### config.mk
export PLATFORM = asap7
export DESIGN_NAME = seg7_scan_ctrl
export DESIGN_NICKNAME = d
export VERILOG_FILES = /design/src/rtl/seg7_scan_ctrl.sv
export SDC_FILE = /design/constraint.sdc
export NUM_CORES = 1
export LEC_CHECK = 0
export ABC_AREA = 0
export ABC_CLOCK_PERIOD_IN_PS = 890
export BUFFER_PORTS_ARGS = -buffer_cell BUFx2_ASAP7_75t_R
export CAP_MARGIN = 30
export CORE_AREA = 2.5 2.5 15.9 16.1
export CORNER = TC
export DETAILED_ROUTE_END_ITERATION = 12
export DIE_AREA = 0 0 18.4 18.6
export GPL_TIMING_DRIVEN = 0
export PLACE_DENSITY = 0.59
export SYNTH_ARGS = -nofsm -noshare
export SYNTH_HDL_FRONTEND = slang
export SYNTH_SLANG_ARGS = --single-unit
### constraint.sdc
# times in ps, capacitances in fF
create_clock -name i_clk -period 890 [get_ports i_clk]
set_input_delay 44.5 -clock i_clk [delete_from_list [all_inputs] [get_ports i_clk]]
set_output_delay 44.5 -clock i_clk [all_outputs]
set_load 2 [all_outputs]
### src/rtl/seg7_scan_ctrl.sv
`default_nettype none
// ============================================================================
//  Module   : seg7_scan_ctrl
//  Purpose  : Time-multiplexed scan controller for a 4-digit common-anode
//             7-segment display. One external DECODER7 is shared by all
//             digits. Each digit slot starts with a blanking window. The
//             displayed value is double-buffered so that updates only take
//             effect on frame boundaries.
//  Ports    : i_clk      - system clock
//             i_rst_n    - asynchronous active-low reset
//             i_en       - 1 = scan, 0 = display dark
//             i_value    - four hex digits, [3:0] is rightmost (o_an[0])
//             i_dp_in    - decimal point per digit, 1 = lit
//             i_load     - one-cycle strobe capturing i_value / i_dp_in
//             i_dec_led  - segments from DECODER7 {a..g,dp}, active-low
//             o_nibble   - nibble to DECODER7
//             o_led      - segments to pads, active-low
//             o_an       - anodes, active-low, one-hot-low while showing
//             o_frame    - one-cycle pulse on digit index wrap 3 -> 0
//             o_pend     - a loaded value waits for the next frame boundary
//  Revision : 1.0 - initial release
// ============================================================================
module seg7_scan_ctrl #(
    parameter int SCAN_DIV  = 50000,
    parameter int BLANK_CYC = 16
) (
    input  logic        i_clk,
    input  logic        i_rst_n,
    input  logic        i_en,
    input  logic [15:0] i_value,
    input  logic [3:0]  i_dp_in,
    input  logic        i_load,
    input  logic [7:0]  i_dec_led,
    output logic [3:0]  o_nibble,
    output logic [7:0]  o_led,
    output logic [3:0]  o_an,
    output logic        o_frame,
    output logic        o_pend
);

    localparam int              C_CW      = $clog2(SCAN_DIV);
    localparam logic [C_CW-1:0] C_CNT_MAX = C_CW'(SCAN_DIV - 1);
    localparam logic [C_CW-1:0] C_BLANK   = C_CW'(BLANK_CYC);

    // Scan state: r_run selects IDLE vs. scanning; within a scan, r_cnt
    // splits each slot into BLANK (r_cnt < C_BLANK) and SHOW.
    logic            r_run;
    logic [C_CW-1:0] r_cnt;
    logic [1:0]      r_idx;
    logic            r_frame;
    logic [15:0]     r_shadow;
    logic [3:0]      r_sdp;
    logic [15:0]     r_pval;
    logic [3:0]      r_pdp;
    logic            r_pend;

    logic            w_run_nxt;
    logic [C_CW-1:0] w_cnt_nxt;
    logic [1:0]      w_idx_nxt;
    logic            w_frame_nxt;
    logic [15:0]     w_shadow_nxt;
    logic [3:0]      w_sdp_nxt;
    logic [15:0]     w_pval_nxt;
    logic [3:0]      w_pdp_nxt;
    logic            w_pend_nxt;

    logic            w_wrap;
    logic            w_boundary;
    logic            w_show;

    assign w_wrap     = (r_cnt == C_CNT_MAX);
    // Last cycle of digit 3 while scanning continues: the frame boundary.
    assign w_boundary = r_run && i_en && w_wrap && (r_idx == 2'd3);
    assign w_show     = r_run && (r_cnt >= C_BLANK);

    // ------------------------------------------------------------------
    // State register
    // ------------------------------------------------------------------
    always_ff @(posedge i_clk or negedge i_rst_n) begin
        if (!i_rst_n) begin
            r_run    <= 1'b0;
            r_cnt    <= '0;
            r_idx    <= 2'd0;
            r_frame  <= 1'b0;
            r_shadow <= 16'h0000;
            r_sdp    <= 4'h0;
            r_pval   <= 16'h0000;
            r_pdp    <= 4'h0;
            r_pend   <= 1'b0;
        end else begin
            r_run    <= w_run_nxt;
            r_cnt    <= w_cnt_nxt;
            r_idx    <= w_idx_nxt;
            r_frame  <= w_frame_nxt;
            r_shadow <= w_shadow_nxt;
            r_sdp    <= w_sdp_nxt;
            r_pval   <= w_pval_nxt;
            r_pdp    <= w_pdp_nxt;
            r_pend   <= w_pend_nxt;
        end
    end

    // ------------------------------------------------------------------
    // Next-state logic
    // ------------------------------------------------------------------
    always_comb begin
        w_run_nxt    = r_run;
        w_cnt_nxt    = r_cnt;
        w_idx_nxt    = r_idx;
        w_frame_nxt  = 1'b0;
        w_shadow_nxt = r_shadow;
        w_sdp_nxt    = r_sdp;
        w_pval_nxt   = r_pval;
        w_pdp_nxt    = r_pdp;
        w_pend_nxt   = r_pend;

        // Scan sequencing
        if (!r_run) begin
            if (i_en) begin
                w_run_nxt = 1'b1;
                w_cnt_nxt = '0;
                w_idx_nxt = 2'd0;
            end
        end else if (!i_en) begin
            // Abandoning a scan never produces a frame pulse.
            w_run_nxt = 1'b0;
            w_cnt_nxt = '0;
            w_idx_nxt = 2'd0;
        end else if (w_wrap) begin
            w_cnt_nxt   = '0;
            w_idx_nxt   = r_idx + 2'd1;
            w_frame_nxt = (r_idx == 2'd3);
        end else begin
            w_cnt_nxt = r_cnt + 1'b1;
        end

        // Double buffering. While idle, or exactly on the boundary, a load
        // can go straight to the shadow without tearing a frame; otherwise
        // it parks in the pending registers (last load wins).
        if (!r_run || w_boundary) begin
            if (i_load) begin
                w_shadow_nxt = i_value;
                w_sdp_nxt    = i_dp_in;
                w_pend_nxt   = 1'b0;
            end else if (w_boundary && r_pend) begin
                w_shadow_nxt = r_pval;
                w_sdp_nxt    = r_pdp;
                w_pend_nxt   = 1'b0;
            end
        end else if (i_load) begin
            w_pval_nxt = i_value;
            w_pdp_nxt  = i_dp_in;
            w_pend_nxt = 1'b1;
        end
    end

    // ------------------------------------------------------------------
    // Output decode; only i_dec_led reaches an output combinationally.
    // ------------------------------------------------------------------
    always_comb begin
        o_nibble = r_shadow[{r_idx, 2'b00} +: 4];
        o_an     = 4'hF;
        o_led    = 8'hFF;
        if (w_show) begin
            o_an  = ~(4'b0001 << r_idx);
            o_led = {i_dec_led[7:1], i_dec_led[0] & ~r_sdp[r_idx]};
        end
        o_frame = r_frame;
        o_pend  = r_pend;
    end

endmodule
`default_nettype wire

# Word level (Yosys, flattened, before mapping)
# Cells that the tools add are included.
# classes
n_lt_le_gt_ge,2
n_mux,24
n_reduce_logical,14
shift,2
n_addsub,2
n_eq_ne,3
n_bitwise,4
# op_table
cell,n
$mux W16,6
$add A16 B1 Y16 const B,1
$eq A16 B16 Y1 const B,1
$ge A16 B5 Y1 const B,1
$shiftx A16 B5 Y4,1
$mux W4,3
$mux W1,9
$mux W2,4
$mux W8,1
$reduce_and A2 Y1,4
$reduce_bool A2 Y1,3
$logic_and A1 B1 Y1,5
$not A4 Y4,1
$shl A1 B2 Y4 const A,1
$lt A2 B3 Y1 const B,1
$ne A3 B2 Y1 const B,1
$add A2 B1 Y2 const B,1
$bmux W1 S2,1
$eq A2 B2 Y1 const B,1
$not A1 Y1,2
$and A1 B1 Y1,1
$logic_not A1 Y1,1
$logic_or A1 B1 Y1,1
# word_totals
out_inout_bits,18
elab_cells,60
reg_bits,61

# Logic depth before layout (Yosys ltp)
# Gate-level depths: netlist (run 1).
# depth
word_depth,7
depth_mapped,7

# Worst setup path before layout (run 1)
# No wires, ideal clock.
# synth_path
path_kind,flip-flop to flip-flop
from,reg r_cnt[0]
to,reg r_sdp[3]
period_less_slack_ps,321.5
path_stages_with_launch,7
arrival_ps,302.7
path_slack_ps,568.5
setup_ps,18.8
required_time_ps,871.2
cell_sequence,DFFASRHQNx1 OR4x1 OR3x2 OR4x1 AOI21x1 BUFx6f OA21x2
# synth_via
elab_chain_cells,6
# synth_lines
item,line,text
from (decl),48,logic [C_CW-1:0] r_cnt;
from (signal assigned),92,r_cnt <= w_cnt_nxt;
$eq A16 B16 Y1 *,71,assign w_wrap = (r_cnt == C_CNT_MAX);
$logic_and A1 B1 Y1 * (2 in a row),73,assign w_boundary = r_run && i_en && w_wrap && (r_idx == 2'd3);
$logic_and A1 B1 Y1,145,end else if (w_boundary && r_pend) begin
$reduce_bool A2 Y1 (no line),n/a,
$reduce_and A2 Y1 (no line) *,n/a,
to (signal assigned),96,r_sdp <= w_sdp_nxt;
to (decl),52,logic [3:0] r_sdp;
# Every way passes the cells marked *; elsewhere a longest branch is shown, timed or not.
# A chain may end at the register's enable or synchronous reset.

# Final worst setup path (run 1)
# layout_path
from,reg r_cnt[9]
to,out o_an[3]
# layout_via
elab_chain_cells,3
# layout_lines
item,line,text
$ge A16 B5 Y1,74,assign w_show = r_run && (r_cnt >= C_BLANK);
$logic_and A1 B1 Y1,74,
$mux W4,164,if (w_show) begin
to (decl),36,"output logic [3:0] o_an,"
# No other way between the ends.

==> flow_summary.ini, run 1 <==
[drt]
post_drt_wl_per_cell_um = 1.971
viasPerCell = 6.445
wirelength_um = 1232
vias = 4028
first_iter_violations = 80
drcViolationCount = 0
final_antenna_net_count = 0
firstDrtPassIters = 4

[synth]
synth_warnings = 1
synth.area.top_cells = DFFASRHQNx1 44%, AO21x1 11%, AO221x1 5.8%, INVx1 5.2%, OA21x2 4.7%
synth_area_um2 = 52.65
syn_area_per_cell_um2 = 0.1313
netlist-cell-type-count = 26
synthArstFlopShare = 1.000
syn_inst = 401
synth_most_common_cell = AO21x1
synth_ff_type = DFFASRHQNx1
synth_area_leader_cell = DFFASRHQNx1
yosysTopAreaCellShare = 0.4392
ys_seq_area_frac = 0.4392
synth_seq_cells = 61
synth_commonest_cells = 65 x AO21x1, 62 x INVx1, 61 x DFFASRHQNx1

[sta]
worst_slew_pin_slew_ps = 289.4
finalHoldViolCount = 0
relSlewSlack = 0.09554
final_max_slew_viol_count = 0
fin_tns_setup_ps = 0
rsz0062_at_grt = false
period_needed_ps = 358.3
max_freq_mhz = 2791
finalCritPeriodShare = 0.4026
skew_ps = 3.427
finalSetupViolCount = 0

[floorplan]
boundaryPins = 50
initial_core_util = 0.2984
die_y_um = 18.60
rows = 49
coreArea_um2 = 176.5
die_x_um = 18.40
die_area_um2 = 342.2

[grt]
grt-ovfl-total = 0
grt_pass1_wl_um = 1910
grtUsageTotal = 0.04374
grt_pass1_vias = 3669
grt_max_degree = 62

[placed_design]
portBuffers = 48
routabilityCongestion = 0.5522
dp_hpwl_um = 944.3

[clocking]
numCtsBuffers = 9
cts.path.max_buffers = 2
clk_pin_slew_ps = 20
clock_latency_ps = 63
cts_tree = built
cts_root_buffer = BUFx4
htreeDepth = 3
clock_sinks = 61

[run]
cap_violations = 0

[setup_path]
path_max_fanout = 10
crit_top_cell = BUFx2
end_kind = output pin
slowest_stage = DFFASRHQNx1
crit_arrival_ps = 314
slowest_delay_ps = 61
worst_setup_path_start_kind = register
critical_path_class = reg -> out
path_cells = BUFx6f > AND5x1 > AND3x1 > BUFx2 > OR2x2 > OR3x1 > BUFx2
cp.required_ps = 846

[power]
total_leakage_power_uw = 0.04370
ir_drop_uv = 684.8
p_total_uw = 171.8
power-per-cell-area_mw_per_mm2 = 2708

[final_layout]
fin_util = 0.3595
diodes = 0
area_growth_syn_to_layout_pct = 20.49
nets = 554
drive_gt1_frac = 0.3036

[status]
status = complete, no violations

[hold_path]
hold_path.class = in -> reg
-- power by group --
group / internal (uW) / total, uW / switching [uW] / leakage (uW)
registers: 69.4 / 73.2 / 3.75 / 0.0101
logic: 18.8 / 39.1 / 20.3 / 0.0316
clock network: 30.0 / 59.5 / 29.5 / 0.00199
total: 118 / 172 / 53.5 / 0.0437
-- final cells by class --
class                   instances  area (um2)
fillers                       869       113.0
multi-input cells             247       24.44
flip-flops and latches         61       23.12
repair buffers                 50       3.645
well taps                      98       2.858
inverters                      62       2.712
tie cells                      61       2.668
plain buffers                  30       2.333
clock buffers                  13       1.443
clock inverters                 3      0.2187
-- worst max-delay path: cells and delay by family, from the launching register on --
family                 cells  cell delay [ps]
buffers and inverters      3               75
DFF                        1               61
and+or+nand+nor            4              113
-- cells in the final DEF (no fill, tap or decap) --
cell         synthesis  routed
BUFx4                0       9
BUFx8                0       1
INVx3                0       3
AND5x1               2       2
OA211x2              7       7
AO32x1               2       2
AO221x1             21      21
OR4x1                8       8
INVx1               62      62
AND3x1              27      27
AOI22x1              1       1
OAI21x1              8       8
BUFx2               28      80
OR5x1                2       2
OA21x2              24      24
DFFASRHQNx1         61      61
NOR2x1               7       7
AO21x1              65      65
AND4x1               2       2
OR3x2                1       1
BUFx10               0       1
OR3x1               18      18
OAI22x1              3       3
AOI21x1              4       4
TIEHIx1              1      61
OR2x2                6       6
AND2x2              25      25
OA31x2               1       1
NAND2x1             13      13
BUFx6f               2       2
-- path summary, 6_finish.rpt --
path / to / from / slack (ps) / cells past startpoint
setup / recovery: o_an[3] / r_cnt[9]$_DFFE_PN0P_ / 532 / 7
hold / removal: r_run$_DFF_PN0_ / i_en / 11 / 2
setup reg to reg: r_shadow[12]$_DFFE_PN0P_ / r_cnt[0]$_DFFE_PN0P_ / 535 / 6
hold reg to reg: r_cnt[15]$_DFFE_PN0P_ / r_cnt[15]$_DFFE_PN0P_ / 68 / 1
max in group asynchronous: r_cnt[7]$_DFFE_PN0P_ / i_rst_n / 797 / 1
min in group asynchronous: o_frame$_DFF_PN0_ / i_rst_n / 28 / 1
-- stage by stage --
step	instance area [um2]	std cells	setup WS, ps	hold slack, ps
4_1_cts	63.36	624	528.0	1.162
6_report	63.44	625	531.7	11.33
3_5_place_dp	61.63	607	539.7	59.93
5_1_grt	63.44	625	517.8	6.271
2_1_floorplan	55.27	461	568.5	23.34
3_3_place_gp	61.63	607	542.3	59.50
-- layer usage --
metal  up-vias  routed length, um  GRT usage
M4          20                139    0.02921
M3         194                580    0.08331
M5           0                 17   0.008342
M7           -                  0          0
M1        1566                  -          -
M6           0                  0          0
M2        2248                495    0.09310
-- flip-flops by register name (all words and copies together), names as in the netlist --
signal    cells
o_frame       1
r_pdp         4
r_idx         2
r_sdp         4
r_cnt        16
o_pend        1
r_run         1
r_pval       16
r_shadow     16
-- cell families (layout without fill, tap and decap cells) --
group                  after synthesis  after routing  synth area share
AOI/OAI and AO/OA                  136            136            0.2744
buffers and inverters               92            158           0.09582
DFF                                 61             61            0.4392
other                                1             61         0.0008308
and+or+nand+nor                    111            111            0.1897
-- timing repair --
action                    4_1_cts  5_1_grt
hold endpoints to repair        1        1
setup buffers                   0        0
gates resized for setup         0        0
hold buffers                    1        1
Power figures use the tool's default switching activity.
==> run 2: changes to the inputs <==
Settings changed: ABC_CLOCK_PERIOD_IN_PS 890 to 310, PLACE_DENSITY 0.59 to 0.61.
Clock period 890 ps to 310 ps, I/O delays scaled along.
==> run 2 against run 1 <==
Net effect:
- non-clock buffer count is 51 higher
- critical path depth fell by 1
- register-to-register slack lost 530 ps
- core utilization up 2.4 points
- clock skew rose by 2.1 ps
- die area unchanged
- first-iteration DRC count grew 44%
- combinational power increased to 3.1 times the previous value
==> flow_summary.ini, run 2 (synthesis gave the netlist of run 1 again) <==
[status]
status = complete, no violations

[floorplan]
die_area_um2 = 342.2
coreArea_um2 = 176.5
initial_core_util = 0.2984
rows = 49
die_y_um = 18.60
boundaryPins = 50
die_x_um = 18.40

[final_layout]
final_cell_mix = 111 x BUFx2, 65 x AO21x1, 61 x DFFASRHQNx1, 61 x TIEHIx1, 60 x INVx1
drive_gt1_frac = 0.3702
diodes = 0
area_growth_syn_to_layout_pct = 28.58
layoutNonFillerInstCount = 676
mostFrequentLayoutCell = BUFx2
nets = 605
largestRegisters = r_cnt: 16 flops, r_pval: 16 flops, r_shadow: 16 flops

[clocking]
cts.path.max_buffers = 2
clock_latency_ps = 64
cts_root_buffer = BUFx4
numCtsBuffers = 9
clk_pin_slew_ps = 23
cts_tree = built
clock_sinks = 61
htreeDepth = 3

[power]
p_total_uw = 522.8
ir_drop_uv = 2002
total_leakage_power_uw = 0.04965
power-per-cell-area_mw_per_mm2 = 7723

[drt]
wirelength_um = 1291
drcViolationCount = 0
viasPerCell = 6.392
vias = 4321
firstDrtPassIters = 4
final_antenna_net_count = 0
post_drt_wl_per_cell_um = 1.910
first_iter_violations = 115

[setup_path]
cp.required_ps = 356
reg2reg_depth = 6
regToRegSetupSlack_ps = 0.5
end_kind = register
reg2reg_from = r_cnt[8]$_DFFE_PN0P_
path_max_fanout = 5
crit_arrival_ps = 355
worst_setup_path_start_kind = register
r2r_end = r_shadow[3]$_DFFE_PN0P_
critical_path_class = reg -> reg

[placed_design]
dp_cells = 607
dp_hpwl_um = 933.5
portBuffers = 48
pre_cts_ws_ps = -39.26
routabilityCongestion = 0.5636

[sta]
finalHoldViolCount = 0
fin_ws_ps = 0.5045
skew_ps = 5.495
worst_slew_pin_slew_ps = 281.4
max_freq_mhz = 3231
period_needed_ps = 309.5
final_max_slew_viol_count = 0
finalSetupViolCount = 0
relSlewSlack = 0.1208
fin_tns_setup_ps = 0
finalCritPeriodShare = 0.9984
hold_slack_ps = 3.483
rsz0062_at_grt = true

[grt]
grt_max_degree = 62
grt_pass1_vias = 3939
grtUsageTotal = 0.04510
grt_pass1_wl_um = 2029
grt-ovfl-total = 0

[hold_path]
hold_path.class = in -> reg
min-delay-start = i_value[14]
holdPathStages = 4
holdPathEnd = r_pval[14]$_DFFE_PN0P_

[run]
cap_violations = 0
run 2: changes by cell type in the layout (fill, tap and decap cells not counted), sizes merged:
| cell | delta |
|---|---|
| INV | -1 |
| BUF | +52 |
run 2: routing by layer:
layer | track usage | vias up | routed length [um]
M5 | 0.009165 | 0 | 19
M7 | 0 | - | 0
M2 | 0.1030 | 2431 | 524
M6 | 0 | 0 | 0
M1 | - | 1668 | -
M4 | 0.01951 | 16 | 124
M3 | 0.08758 | 206 | 623
run 2: area by class of cell:
| type | count | area, um2 |
|---|---|---|
| multi-input combinational | 247 | 24.45 |
| tie | 61 | 2.668 |
| clock inverter | 2 | 0.1604 |
| buffer | 28 | 2.158 |
| tap | 98 | 2.858 |
| timing repair buffer | 103 | 7.815 |
| sequential | 61 | 23.12 |
| clock buffer | 14 | 1.720 |
| inverter | 62 | 2.741 |
| fill | 898 | 108.8 |
run 2: how the worst max path moves through the flow:
stage                                     from                       end  slack (ps)  depth (start not counted)
after floorplan           r_cnt[0]$_DFFE_PN0P_  r_shadow[14]$_DFFE_PN0P_         -10                          6
after global placement    r_cnt[0]$_DFFE_PN0P_  r_shadow[14]$_DFFE_PN0P_         -36                          6
after detailed placement  r_cnt[0]$_DFFE_PN0P_      r_sdp[3]$_DFFE_PN0P_         -39                          6
after CTS                 r_cnt[8]$_DFFE_PN0P_                   o_an[0]          -3                          6
after global routing      r_cnt[8]$_DFFE_PN0P_      r_sdp[2]$_DFFE_PN0P_          -8                          6
final                     r_cnt[8]$_DFFE_PN0P_   r_shadow[3]$_DFFE_PN0P_         0.5                          6
run 2: power breakdown:
group          internal [uW]  switching, uW
logic                   61.1           60.8
clock network            103           87.6
registers                199           10.6
total                    364            159
run 2: critical path, stage by stage (launching register included):
cell and delay (ps):
DFFASRHQNx1 77, OR4x1 42, OR3x2 44, OR4x1 50
AOI21x1 26, BUFx3 28, OA21x2 23
run 2: through the flow:
| stage | cell area, um2 | util |
|---|---|---|
| global placement | 61.63 | 0.3493 |
| detailed placement | 61.63 | 0.3493 |
| finish | 67.69 | 0.3836 |
| global route | 67.69 | 0.3836 |
| CTS | 66.89 | 0.3791 |
| floorplan | 55.27 | - |
run 2: timing repair:
item	CTS	global route
pin swaps	5	11
endpoints found under the hold margin	24	6
gates resized for setup	7	3
setup buffers	8	7
setup endpoints to repair	44	59
hold buffers	34	6
